===== src/rtl/uart_parity_engine.sv =====
// UART parity engine.
// Transmit side: a two-state handshake generator. It captures a frame and its
// parity settings, then holds the parity bit until the serializer acknowledges it.
// Receive side: an independent checker. It compares each sampled parity bit
// against the expected value and keeps a sticky flag and a saturating error count.

module uart_parity_engine #(
  parameter int DATA_WIDTH    = 8,
  parameter int ERR_CNT_WIDTH = 8
) (
  input  logic                     CLK,
  input  logic                     RST,
  input  logic                     PAR_EN,
  input  logic [1:0]               PAR_MODE,
  input  logic [DATA_WIDTH-1:0]    TX_DATA,
  input  logic                     TX_VALID,
  output logic                     TX_READY,
  output logic                     PAR_BIT,
  output logic                     PAR_VALID,
  input  logic                     PAR_ACK,
  input  logic [DATA_WIDTH-1:0]    RX_DATA,
  input  logic                     RX_PAR,
  input  logic                     RX_SAMPLE,
  input  logic                     ERR_CLR,
  output logic                     PAR_ERR_STRB,
  output logic                     PAR_ERR,
  output logic [ERR_CNT_WIDTH-1:0] ERR_CNT
);

  typedef enum logic {
    IDLE = 1'b0,
    HOLD = 1'b1
  } gen_state_t;

  localparam logic [1:0] MODE_EVEN  = 2'b00;
  localparam logic [1:0] MODE_ODD   = 2'b01;
  localparam logic [1:0] MODE_MARK  = 2'b10;

  localparam logic [ERR_CNT_WIDTH-1:0] CNT_MAX = {ERR_CNT_WIDTH{1'b1}};
  localparam logic [ERR_CNT_WIDTH-1:0] CNT_ONE = ERR_CNT_WIDTH'(1);

  // Shared parity rule for both paths: disabled parity always yields 0.
  function automatic logic calc_parity(
    input logic [DATA_WIDTH-1:0] data,
    input logic                  en,
    input logic [1:0]            mode
  );
    logic p;
    p = 1'b0;
    if (en) begin
      case (mode)
        MODE_EVEN: p = ^data;
        MODE_ODD:  p = ~(^data);
        MODE_MARK: p = 1'b1;
        default:   p = 1'b0;
      endcase
    end
    return p;
  endfunction

  // Generator state and the frame settings captured at accept time.
  gen_state_t            state_q, state_d;
  logic [DATA_WIDTH-1:0] tx_data_q, tx_data_d;
  logic                  par_en_q, par_en_d;
  logic [1:0]            par_mode_q, par_mode_d;

  // Checker state.
  logic                     err_strb_q, err_strb_d;
  logic                     par_err_q, par_err_d;
  logic [ERR_CNT_WIDTH-1:0] err_cnt_q, err_cnt_d;
  logic                     rx_mismatch;

  // Generator state register; reset drops any pending bit immediately.
  always_ff @(posedge CLK or negedge RST) begin
    if (!RST) begin
      state_q    <= IDLE;
      tx_data_q  <= '0;
      par_en_q   <= 1'b0;
      par_mode_q <= 2'b00;
    end else begin
      state_q    <= state_d;
      tx_data_q  <= tx_data_d;
      par_en_q   <= par_en_d;
      par_mode_q <= par_mode_d;
    end
  end

  // Generator next state: capture on accept in IDLE; release on ACK in HOLD.
  always_comb begin
    state_d    = state_q;
    tx_data_d  = tx_data_q;
    par_en_d   = par_en_q;
    par_mode_d = par_mode_q;
    TX_READY   = 1'b0;
    PAR_VALID  = 1'b0;
    case (state_q)
      IDLE: begin
        TX_READY = 1'b1;
        if (TX_VALID) begin
          tx_data_d  = TX_DATA;
          par_en_d   = PAR_EN;
          par_mode_d = PAR_MODE;
          state_d    = HOLD;
        end
      end
      HOLD: begin
        PAR_VALID = 1'b1;
        if (PAR_ACK) begin
          state_d = IDLE;
        end
      end
      default: begin
        state_d = IDLE;
      end
    endcase
  end

  // The parity bit depends only on the captured settings, so it stays stable while held.
  always_comb begin
    PAR_BIT = calc_parity(tx_data_q, par_en_q, par_mode_q);
  end

  // Receive mismatch detection; it uses the live mode and enable of the sample cycle.
  always_comb begin
    rx_mismatch = 1'b0;
    if (RX_SAMPLE && PAR_EN) begin
      rx_mismatch = (RX_PAR != calc_parity(RX_DATA, 1'b1, PAR_MODE));
    end
  end

  // Checker next state: a new error beats a concurrent clear and restarts the count at 1.
  always_comb begin
    err_strb_d = rx_mismatch;
    par_err_d  = par_err_q;
    err_cnt_d  = err_cnt_q;
    if (rx_mismatch) begin
      par_err_d = 1'b1;
      if (ERR_CLR) begin
        err_cnt_d = CNT_ONE;
      end else if (err_cnt_q != CNT_MAX) begin
        err_cnt_d = err_cnt_q + CNT_ONE;
      end
    end else if (ERR_CLR) begin
      par_err_d = 1'b0;
      err_cnt_d = '0;
    end
  end

  // Checker registers.
  always_ff @(posedge CLK or negedge RST) begin
    if (!RST) begin
      err_strb_q <= 1'b0;
      par_err_q  <= 1'b0;
      err_cnt_q  <= '0;
    end else begin
      err_strb_q <= err_strb_d;
      par_err_q  <= par_err_d;
      err_cnt_q  <= err_cnt_d;
    end
  end

  // Drive the checker outputs straight from the flops.
  always_comb begin
    PAR_ERR_STRB = err_strb_q;
    PAR_ERR      = par_err_q;
    ERR_CNT      = err_cnt_q;
  end

endmodule


===== config.mk =====
export PLATFORM = asap7
export DESIGN_NAME = uart_parity_engine
export DESIGN_NICKNAME = d
export VERILOG_FILES = /design/src/rtl/uart_parity_engine.sv
export SDC_FILE = /design/constraint.sdc
export NUM_CORES = 1
export LEC_CHECK = 0
export BUFFER_PORTS_ARGS = -buffer_cell BUFx3_ASAP7_75t_R
export CORE_AREA = 1 1 8.3 8.5
export CORNER = BC
export DETAILED_ROUTE_END_ITERATION = 12
export DIE_AREA = 0 0 9.3 9.5
export PLACE_DENSITY_LB_ADDON = 0.12
export SLEW_MARGIN = 20
export SYNTH_ARGS = -nofsm -noshare
export SYNTH_HDL_FRONTEND = slang
export SYNTH_SLANG_ARGS = --single-unit

===== constraint.sdc =====
# times in ps, capacitances in fF
create_clock -name CLK -period 200 [get_ports CLK]
set_input_delay 20 -clock CLK [delete_from_list [all_inputs] [get_ports CLK]]
set_output_delay 20 -clock CLK [all_outputs]
set_load 3 [all_outputs]

# Word level (Yosys, flattened, before mapping)
# Cells that the tools add are included.
# classes
addsub	1
n_eq_ne	6
muxes	16
n_bitwise	3
n_reduce_logical	9
# ops
operator	count
$mux W8	4
$reduce_xor A8 Y1	2
$mux W1	9
$add A8 B1 Y8 const B	1
$ne A8 B8 Y1 const B	1
$pmux W1 S3	2
$eq A2 B1 Y1 const B	2
$eq A2 B2 Y1 const B	2
$logic_not A2 Y1	2
$reduce_and A2 Y1	2
$reduce_bool A2 Y1	2
$not A1 Y1	3
$pmux W1 S2	1
$logic_and A1 B1 Y1	1
$ne A1 B1 Y1	1
# totals
register_bits	22
inputBits	26
out_inout_bits	13
wordCells	42

# Longest topological paths before layout
# Gate-level depths: netlist of the first run.
# depth
word_depth	8
mapped_depth	9
mapped_depth_nobuf	8

# Worst setup path after synthesis of the first run
# OpenSTA, ideal clock, no wires.
# synth_timing
kind	register -> register
startpoint	register err_cnt_q[0] (netlist: ERR_CNT[0])
endpoint	register err_cnt_q[2] (netlist: ERR_CNT[2])
setup_time_ps	5.9
t_arrival_ps	203.3
t_required_ps	194.1
slack_ps	-9.3
stages_incl_launch_ff	8
n_path_buf	0
period_less_slack_ps	209.3
path_cell_list	DFFASRHQNx1 -> OR4x1 -> OR2x2 -> OR3x1 -> NOR2x1 -> OR3x1 -> OAI21x1 -> OA211x2
# synth_via
elab_chain_cells	4
elab_cells_between_ends	7
classes_between	1 x add/sub; 1 x eq/ne; 3 x mux; 2 x reduce/logical
# synth_rtl
item	line_no	rtl
start: declaration	70	logic [ERR_CNT_WIDTH-1:0] err_cnt_q, err_cnt_d;
start signal: assignment	158	err_cnt_q <= err_cnt_d;
$add A8 B1 Y8	141	err_cnt_d = err_cnt_q + CNT_ONE;
$mux W8	140	end else if (err_cnt_q != CNT_MAX) begin
$mux W8	138	if (ERR_CLR) begin
$mux W8	136	if (rx_mismatch) begin
# Parallel ways exist; a longest one is shown, timed or not. The select of a mux whose other input is x is not followed.
# A chain may end at the register's enable or synchronous reset.

# Final worst setup path of the first run
# layout_timing
startpoint	register tx_data_q[3]
endpoint	output PAR_BIT
# layout_via
elab_chain_cells	4
# layout_rtl
item	line_no	rtl
start: declaration	63	logic [DATA_WIDTH-1:0] tx_data_q, tx_data_d;
start signal: assignment	82	tx_data_q <= tx_data_d;
$reduce_xor A8 Y1 *	52, 53	
$not A1 Y1	53	MODE_ODD: p = ~(^data);
$pmux W1 S3 *	51	case (mode)
$mux W1 *	50	if (en) begin
end: declaration	18	output logic PAR_BIT,
# Mark *: on every way between the ends. The rest lies on a longest branch, timed or not.

==> key figures, run 1 <==
Run status
  – Outcome: complete, but fails checks
  – Failing checks: negative setup slack

Floorplan
  – Std cell rows: 27
  – I/O pins: 39
  – Die Wd: 9.30 um
  – Core Area: 52.8 sq um
  – Starting Density: 0.337
  – Die Ht: 9.50 um
  – Die area: 88.4 sq um

Setup path
  – Required time of the critical path: 180 ps
  – Cells along the critical path: XNOR2x2, XNOR2x2, XNOR2x2, AND2x2, XNOR2x2, NOR2x1, BUFx3
  – Worst Path Arrival: 215 ps
  – CP Launch Type: flop
  – Largest stage delay, worst path: 48 ps
  – Crit-path slowest cell: DFFASRHQNx1
  – CP delay by family, top: XOR/XNOR gates
  – CP dominant cell by count: XNOR2x2
  – Setup CP Type: flop to output port
  – CP Buf/Inv Count: 1
  – Crit-path max FO: 2
  – Critical path capture point type: output port

Timing
  – Final count of pins violating max slew: 0
  – Crit share post-route: 1.17
  – Hold WS: ~2.3 ps
  – Worst setup margin: -34.7 ps
  – Fin crit period: 235 ps
  – Final setup viols: 1
  – Worst Skew: 2.90 ps
  – Final Hold Vio Count: 0
  – Fmax: roughly 4300 MHz
  – Tightest Pin Transition: between 70 and 80 ps
  – Setup TNS Final: -34.7 ps
  – RSZ-0062 raised after global routing: yes
  – Slew Limit Headroom: 0.772

Final layout
  – Commonest non-fill, non-tap cell in the layout: BUFx3
  – Finished Layout Cells: roughly 260
  – Fill cells: 293
  – Area grow syn2layout: 48.3%
  – Commonest non-fill, non-tap cells in the layout: 52 x BUFx3, 22 x DFFASRHQNx1, 22 x TIEHIx1
  – Multi-input gate area: 8.47 sq um
  – Share of layout cells above drive strength 1: 0.469
  – Design area: 26.4 sq um
  – Diode count: 0
  – Register area: 8.34 sq um
  – Util after Layout: 0.500
  – Nets: around 230

Clock tree
  – Clock sink total: 22
  – Reg clk slew, reported paths: 27 ps
  – CTS tree: done
  – Clk Tree Root Cell: BUFx2
  – Clk Latency, worst-skew pair: 35 ps
  – CTS Buffer Depth: 2
  – CTS Buf Count: 3
  – Htree depth: 1

Synth
  – Synth Area per Inst: 0.153 sq um
  – Synth unique cells: 24
  – Register bit total from synthesis: 22
  – Cell count after synthesis: 116
  – Cell Area, Synth: 17.8 sq um
  – Syn. warnings: 1
  – Sequential area share after synthesis: 0.469

Drt
  – DR WL/cell: roughly 1.2 um
  – WL final: 326 um
  – DR vias: 1303
  – 1st-iter DRT viols: 17
  – DR vias/cell: 4.99
  – Drt pass-1 iters: 2
  – Number of remaining DRC errors: 0
  – ANT nets after route: 0

Placement
  – Post-DP Area: 24.0 sq um
  – Post-DP HPWL: 255 um
  – # port buffers: 38
  – Dpl ws: -3.95 ps
  – GPL Wtd Cong: ~0.49
  – Placed cell count: 232

Global routing
  – GRT Overall Usage: 0.0487
  – Grt ovf: 0
  – First-pass GRT wire length: 558 um
  – Pin count of the biggest net entering global routing: 23
  – Vias in the first global route: around 1.4k

Power
  – Cell Pwr Density: 20700 nW/um^2
  – Power Total: around 0.55 mW
  – Leakage: 14.4 nW
  – Peak supply drop: 3.49 mV

Hold path
  – Worst hold path class: input pin to flop

Job
  – Max Cap Viol: 0
==> layout make-up <==
type / count / share of cell area
Inverter: 13 / 0.0238
Multi-Input combinational cell: 76 / 0.321
Timing Repair Buffer: 70 / 0.228
Clock buffer: 4 / 0.0149
Sequential cell: 22 / 0.316
Tie cell: 22 / 0.0365
Tap cell: 54 / 0.0597
==> per-layer routing <==
metal / global-route usage / up-vias / wire length (um)
M4: 0.0175 / 26 / 24
M7: 0 / - / 0
M5: 0.0240 / 0 / 24
M2: 0.103 / 692 / 129
M6: 0 / 0 / 0
M1: - / 528 / -
M3: 0.0942 / 57 / 147
==> kinds of logic (layout without fill, tap and decap cells) <==
| family | after synthesis | after routing | synth area share |
|---|---|---|---|
| compound gates | 28 | 28 | 0.162 |
| other cells | 1 | 22 | 0.00246 |
| xor+xnor | 16 | 16 | 0.148 |
| flops | 22 | 22 | 0.469 |
| buf+inv | 17 | 87 | 0.0557 |
| simple gates | 32 | 32 | 0.163 |
==> flip-flops by register name, summed over array words and instances, names as in the netlist <==
name / count
ERR_CNT: 8
tx_data_q: 8
par_mode_q: 2
PAR_ERR: 1
PAR_ERR_STRB: 1
par_en_q: 1
state_q: 1
==> worst paths after layout <==
path | startpoint | end | slack (ps) | cells after the start
worst max register to register | ERR_CNT[2]$_DFFE_PN0P_ | ERR_CNT[5]$_DFFE_PN0P_ | 7 | 7
min in group asynchronous | RST | ERR_CNT[0]$_DFFE_PN0P_ | 11 | 3
worst min register to register | ERR_CNT[6]$_DFFE_PN0P_ | ERR_CNT[6]$_DFFE_PN0P_ | 47 | 1
worst max-delay path | tx_data_q[3]$_DFFE_PN0P_ | PAR_BIT | -35 | 7
worst min-delay path | ERR_CLR | ERR_CNT[5]$_DFFE_PN0P_ | 2 | 3
max in group asynchronous | RST | ERR_CNT[4]$_DFFE_PN0P_ | 170 | 3
==> synth_stat cells (all sizes together) <==
| cell | n | share of area |
|---|---|---|
| AND2 | 2 | 0.0098 |
| AND3 | 1 | 0.0049 |
| AO21 | 17 | 0.084 |
| AOI21 | 1 | 0.0066 |
| AOI211 | 1 | 0.0098 |
| AOI221 | 1 | 0.011 |
| BUF | 4 | 0.020 |
| DFFASRHQN | 22 | 0.47 |
| INV | 13 | 0.035 |
| NAND2 | 2 | 0.0098 |
| NOR2 | 16 | 0.079 |
| NOR3 | 1 | 0.0090 |
| OA21 | 2 | 0.011 |
| OA211 | 3 | 0.020 |
| OAI21 | 3 | 0.020 |
| OR2 | 2 | 0.0098 |
| OR3 | 6 | 0.030 |
| OR4 | 2 | 0.011 |
| TIEHI | 1 | 0.0025 |
| XNOR2 | 15 | 0.14 |
| XOR2 | 1 | 0.0098 |
==> what timing repair did <==
action,in CTS,in global routing
hold buffers,16,0
hold endpoints to repair,38,0
setup endpoints to repair,2,2
setup buffers,9,0
pin swaps,1,4
resized for setup,0,1
==> power breakdown <==
group | total (mW) | internal, mW | leakage (nW) | switching, mW
registers | 0.171 | 0.154 | 2.40 | 0.0171
logic | 0.282 | 0.181 | 11.7 | 0.102
clock network | 0.0931 | 0.0430 | 0.283 | 0.0502
==> worst reg2reg max path: cells and delay by family, from the launching register on <==
family | cells | stage delay [ps]
simple gates | 5 | 107
flops | 1 | 48
compound gates | 2 | 26
Note: power is estimated with default switching activity, not from simulation.
==> run 2: changes to the inputs <==
--- a/config.mk
+++ b/config.mk
@@ -10,7 +10,7 @@
 export CORNER = BC
 export DETAILED_ROUTE_END_ITERATION = 12
 export DIE_AREA = 0 0 9.3 9.5
-export PLACE_DENSITY_LB_ADDON = 0.12
+export HOLD_SLACK_MARGIN = 10.0
 export SLEW_MARGIN = 20
 export SYNTH_ARGS = -nofsm -noshare
 export SYNTH_HDL_FRONTEND = slang
==> key figures, run 2 (synthesis results as in run 1) <==
Run status
  – Outcome: complete, but fails checks
  – Failing checks: negative setup slack

Power
  – Cell Pwr Density: 20300 nW/um^2 (-1.9%)
  – Peak supply drop: 4.02 mV (+15%)
  – Leakage: 14.7 nW (+2.2%)
  – Power Total: 0.549 mW (+0.53%)

Drt
  – 1st-iter DRT viols: 45 (+28)
  – DR WL/cell: 1.25 um (about the same)
  – WL M2: 122 um (-5.4%)
  – Number of remaining DRC errors: 0 (unchanged)
  – DR vias: 1344 (+3.1%)
  – M3 wire len: 159 um (+8.2%)
  – DR vias/cell: 4.98 (-0.29%)
  – ANT nets after route: 0 (unchanged)
  – WL final: 337 um (+3.4%)
  – WL M4: 34 um (+42%)
  – Drt pass-1 iters: 3 (+1)
  – DR top layer: M5

Timing
  – Crit share post-route: 1.18 (+0.0103)
  – Fin crit period: 237 ps (+2.06 ps)
  – Worst setup margin: -36.8 ps (-2.06 ps)
  – Final count of pins violating max slew: 0 (unchanged)
  – Slew Limit Headroom: 0.759 (-0.0134)
  – Final Hold Vio Count: 0 (unchanged)
  – Tightest Pin Transition: 77.2 ps (+4.30 ps)
  – Hold WS: 12.4 ps (+10.1 ps)
  – Worst Skew: 2.82 ps (-0.0720 ps)
  – RSZ-0062 raised after global routing: yes
  – Setup TNS Final: -36.8 ps (-2.06 ps)
  – Fmax: 4220 MHz (-0.87%)
  – Final setup viols: 1 (unchanged)

Final layout
  – Commonest non-fill, non-tap cells in the layout: 47 x BUFx3, 33 x BUFx2, 22 x DFFASRHQNx1, 22 x TIEHIx1, 17 x AO21x1
  – Util after Layout: 0.512 (+0.0122)
  – Commonest non-fill, non-tap cell in the layout: BUFx3
  – Nets: 243 (+3.8%)
  – Area grow syn2layout: 51.9%
  – Diode count: 0 (unchanged)
  – Share of layout cells above drive strength 1: 0.491 (+0.0221)

Floorplan
  – Die Wd: 9.30 um (unchanged)
  – I/O pins: 39 (unchanged)
  – Starting Density: 0.337 (unchanged)
  – Die Ht: 9.50 um (unchanged)
  – Die area: 88.4 sq um (unchanged)
  – Core Area: 52.8 sq um (unchanged)
  – Std cell rows: 27 (unchanged)

Clock tree
  – Clk Latency, worst-skew pair: 35 ps (about the same)
  – Htree depth: 1 (unchanged)
  – Clk Tree Root Cell: BUFx2
  – CTS tree: done
  – CTS Buf Count: 3 (unchanged)
  – Reg clk slew, reported paths: 27 ps (about the same)
  – CTS Buffer Depth: 2 (unchanged)
  – Clock sink total: 22 (unchanged)

Placement
  – GPL Wtd Cong: 0.499 (+1.4%)
  – Dpl ws: -2.73 ps (+1.22 ps)
  – Post-DP HPWL: 264 um (+3.6%)
  – # port buffers: 38 (unchanged)

Setup path
  – Setup CP Type: flop to output port
  – CP Launch Type: flop
  – Worst Path Arrival: 217 ps (+2 ps)
  – Critical path capture point type: output port
  – R2r setup slk: 7 ps (about the same)
  – Required time of the critical path: 180 ps (about the same)
  – Crit-path max FO: 2 (unchanged)

Hold path
  – Worst hold path class: input pin to async pin

Global routing
  – Vias in the first global route: 1375 (+0.36%)
  – First-pass GRT wire length: 570 um (+2.2%)
  – Pin count of the biggest net entering global routing: 23 (unchanged)
  – GRT Overall Usage: 0.0496 (+0.000927)
  – Grt ovf: 0 (unchanged)

Job
  – Max Cap Viol: 0 (unchanged)
-- run 2: cell count changes in the layout (fill, tap and decap cells not counted) --
cell | previous run | this run
BUFx2 | 19 | 33
AND2x4 | 0 | 1
BUFx3 | 52 | 47
AND2x2 | 2 | 1
-- run 2: worst max-delay path, stage by stage, from the launching register on --
cell and delay, ps:
DFFASRHQNx1 49, XNOR2x2 25, XNOR2x2 25, XNOR2x2 21
AND2x4 14, XNOR2x2 24, NOR2x1 8, BUFx3 15
-- run 2: repair_timing --
item | CTS | global route
resized for setup | 0 | 2
pin swaps | 1 | 4
setup endpoints to repair | 2 | 5
hold endpoints to repair | 39 | 0
hold buffers | 30 | 0
setup buffers | 2 | 1
-- run 2: through the flow --
step | instances | cell area, sq um
global route | 270 | 27.0
floorplan | 137 | 18.7
finish | 270 | 27.0
global placement | 233 | 24.1
detailed placement | 233 | 24.1
CTS | 269 | 26.8
-- run 2: path summary, 6_finish.rpt --
kind	start	endpoint	cells after the start
worst min-delay path	RST	ERR_CNT[6]$_DFFE_PN0P_	3
worst min register to register	ERR_CNT[6]$_DFFE_PN0P_	ERR_CNT[6]$_DFFE_PN0P_	1
max in group asynchronous	RST	tx_data_q[3]$_DFFE_PN0P_	3
min in group CLK	ERR_CLR	ERR_CNT[5]$_DFFE_PN0P_	4
worst max-delay path	tx_data_q[7]$_DFFE_PN0P_	PAR_BIT	7
worst max register to register	ERR_CNT[0]$_DFFE_PN0P_	ERR_CNT[5]$_DFFE_PN0P_	7
-- run 2: final cells by class --
class	count	area [sq um]
Inverter	13	0.627
Timing Repair Buffer	79	6.59
Fill cell	264	25.7
Tap cell	54	1.57
Multi-Input combinational cell	76	8.53
Sequential cell	22	8.34
Clock buffer	4	0.394
Tie cell	22	0.962
-- run 2: routing by layer --
layer  vias up  track usage
M1         548            -
M2         693        0.104
M3          78       0.0964
M4          25       0.0198
M5           0       0.0221
M6           0            0
M7           -            0
-- run 2: power breakdown --
group | internal [mW] | total, mW | leakage [nW] | switching (mW)
Clock | 0.0429 | 0.0924 | 0.283 | 0.0494
Sequential | 0.154 | 0.173 | 2.40 | 0.0190
Combinational | 0.182 | 0.284 | 12.0 | 0.102
==> run 3: changes to the inputs <==
--- a/config.mk
+++ b/config.mk
@@ -6,10 +6,10 @@
 export NUM_CORES = 1
 export LEC_CHECK = 0
 export BUFFER_PORTS_ARGS = -buffer_cell BUFx3_ASAP7_75t_R
-export CORE_AREA = 1 1 8.3 8.5
+export CORE_AREA = 1 1 7.7 9.2
 export CORNER = BC
 export DETAILED_ROUTE_END_ITERATION = 12
-export DIE_AREA = 0 0 9.3 9.5
+export DIE_AREA = 0 0 8.7 10.2
 export HOLD_SLACK_MARGIN = 10.0
 export SLEW_MARGIN = 20
 export SYNTH_ARGS = -nofsm -noshare
==> constraint.sdc (replaced) <==
# times in ps, capacitances in fF
create_clock -name CLK -period 200 [get_ports CLK]
set_input_delay 20 -clock CLK [delete_from_list [all_inputs] [get_ports CLK]]
set_output_delay 20 -clock CLK [all_outputs]
set_load 5 [all_outputs]
==> key figures, run 3 (synthesis results as in run 1) <==
Setup path
  – Worst Path Arrival: 218 ps (about the same)
  – CP Buf/Inv Count: 1 (unchanged)
  – CP dominant cell by count: XNOR2x2
  – Cells along the critical path: XNOR2x2, XNOR2x2, XNOR2x2, AND2x2, XNOR2x2, NOR2x1, BUFx3
  – Required time of the critical path: 180 ps (about the same)
  – Crit-path slowest cell: DFFASRHQNx1
  – Setup CP Type: flop to output port
  – CP Launch Type: flop
  – Critical path capture point type: output port
  – CP delay by family, top: XOR/XNOR gates
  – Largest stage delay, worst path: 49 ps (about the same)
  – Crit-path max FO: 2 (unchanged)

Floorplan
  – Std cell rows: 30 (+11%)
  – Die Ht: 10.2 um (+7.4%)
  – Core Area: 53.8 sq um (+2.0%)
  – Starting Density: 0.331 (-0.00658)
  – I/O pins: 39 (unchanged)
  – Die Wd: 8.70 um (-6.5%)
  – Die area: 88.7 sq um (+0.44%)

Timing
  – Worst setup margin: -37.9 ps (-1.19 ps)
  – Final setup viols: 1 (unchanged)
  – Fin crit period: 238 ps (+1.19 ps)
  – Tightest Pin Transition: 74.1 ps (-3.10 ps)
  – RSZ-0062 raised after global routing: yes
  – Setup TNS Final: -37.9 ps (-1.19 ps)
  – Final count of pins violating max slew: 0 (unchanged)
  – Fmax: 4200 MHz (-0.50%)
  – Crit share post-route: 1.19 (+0.00597)
  – Final Hold Vio Count: 0 (unchanged)
  – Slew Limit Headroom: 0.768 (+0.00970)
  – Worst Skew: 3.54 ps (+0.719 ps)
  – Hold WS: 14.9 ps (+2.57 ps)

Drt
  – Number of remaining DRC errors: 0 (unchanged)
  – WL final: 373 um (+11%)
  – ANT nets after route: 0 (unchanged)
  – DR vias: 1431 (+6.5%)
  – 1st-iter DRT viols: 40 (-11%)
  – DR vias/cell: 5.06 (+1.6%)
  – Drt pass-1 iters: 3 (unchanged)
  – DR WL/cell: 1.32 um (+5.6%)

Placement
  – Placed cell count: 243 (+4.3%)
  – # port buffers: 38 (unchanged)
  – Post-DP Area: 24.6 sq um (+2.2%)
  – Dpl ws: -3.63 ps (-0.904 ps)
  – GPL Wtd Cong: 0.559 (+12%)
  – Post-DP HPWL: 273 um (+3.3%)

Power
  – Switching Share: 0.335 (+0.0243)
  – Cell Pwr Density: 19900 nW/um^2 (-2.3%)
  – Power Total: 0.549 mW (-0.12%)
  – Net switching power: 0.184 mW (+7.7%)
  – Int Pwr: 0.365 mW (-3.7%)
  – Peak supply drop: 3.93 mV (-2.3%)
  – Part of the power in registers: 0.313 (-0.002)
  – Leakage: 15.0 nW (+2.1%)
  – Comb power frac: 0.548 (+0.031)
  – Clock network fraction of total power: 0.139 (-0.029)

Clock tree
  – Clk Latency, worst-skew pair: 36 ps (about the same)
  – Reg clk slew, reported paths: 29 ps (+3 ps)
  – CTS tree: done
  – Clock sink total: 22 (unchanged)
  – Clk Tree Root Cell: BUFx2
  – CTS Buffer Depth: 2 (unchanged)
  – Htree depth: 1 (unchanged)
  – CTS Buf Count: 3 (unchanged)

Final layout
  – Util after Layout: 0.514 (+0.00139)
  – Commonest non-fill, non-tap cells in the layout: 53 x BUFx3, 34 x BUFx2, 22 x DFFASRHQNx1, 22 x TIEHIx1, 17 x AO21x1
  – Commonest non-fill, non-tap cell in the layout: BUFx3
  – Share of layout cells above drive strength 1: 0.507 (+0.0160)
  – Nets: 250 (+2.9%)
  – Diode count: 0 (unchanged)
  – Area grow syn2layout: 55.3%
  – Design area: 27.6 sq um (+2.3%)
  – Finished Layout Cells: 283 (+4.8%)

Global routing
  – Vias in the first global route: 1448 (+5.3%)
  – Pin count of the biggest net entering global routing: 23 (unchanged)
  – Grt ovf: 0 (unchanged)
  – First-pass GRT wire length: 631 um (+11%)
  – GRT Overall Usage: 0.0545 (+0.00488)

Job
  – Max Cap Viol: 0 (unchanged)

Run status
  – Outcome: complete, but fails checks
  – Failing checks: negative setup slack

Hold path
  – Worst hold path class: input pin to flop
==> run 3: cell types whose count changed in the layout (fill, tap and decap cells not counted) <==
cell / change
BUFx3: +6
AND2x2: +1
AND2x4: -1
BUFx2: +1
BUFx8: -1
INVx3: +1
==> run 3: area by class of cell <==
cell class / instances / area [sq um]
fillers: 267 / 26.2
multi-input cells: 76 / 8.47
flip-flops and latches: 22 / 8.34
repair buffers: 86 / 7.19
well taps: 60 / 1.75
tie cells: 22 / 0.962
inverters: 13 / 0.627
clock buffers: 3 / 0.219
clock inverters: 1 / 0.0729
==> run 3: repair_timing <==
action	in CTS	in global routing
resized for setup	0	1
gates cloned	0	0
hold endpoints to repair	40	1
setup endpoints to repair	1	2
pin swaps	4	0
hold buffers	30	1
setup buffers	5	0
==> run 3: worst paths after layout <==
path                                           from                        end  slack, ps  depth (start not counted)
setup / recovery           tx_data_q[4]$_DFFE_PN0P_                    PAR_BIT        -38                          7
hold / removal                              ERR_CLR     ERR_CNT[3]$_DFFE_PN0P_         15                          4
setup reg to reg             ERR_CNT[3]$_DFFE_PN0P_     ERR_CNT[5]$_DFFE_PN0P_          4                          7
hold reg to reg              ERR_CNT[6]$_DFFE_PN0P_     ERR_CNT[6]$_DFFE_PN0P_         47                          1
max in group asynchronous                       RST  par_mode_q[1]$_DFFE_PN0P_        159                          4
min in group asynchronous                       RST     ERR_CNT[3]$_DFFE_PN0P_         21                          4
==> run 3: metal layers <==
layer  track usage  wire, um
M2           0.111       136
M3           0.113       187
M4          0.0174        27
M5          0.0248        22
M6               0         0
M7               0         0
==> run 3: worst reg2reg max path: stages (launching register included) <==
cell         delay [ps]
DFFASRHQNx1          48
OR4x1                31
OR2x2                19
OR3x1                26
NOR2x2               16
NOR2x1               15
AO21x1               19
AOI21x1               9
==> run 3: power by group through the flow <==
| stage | clock (mW) | sequential [mW] | combinational [mW] |
|---|---|---|---|
| floorplan | 0 | 0.180 | 0.206 |
| global placement | 0 | 0.176 | 0.270 |
| detailed placement | 0 | 0.177 | 0.270 |
| CTS | 0.0785 | 0.172 | 0.301 |
| global route | 0.0828 | 0.173 | 0.311 |
| finish | 0.0761 | 0.172 | 0.301 |
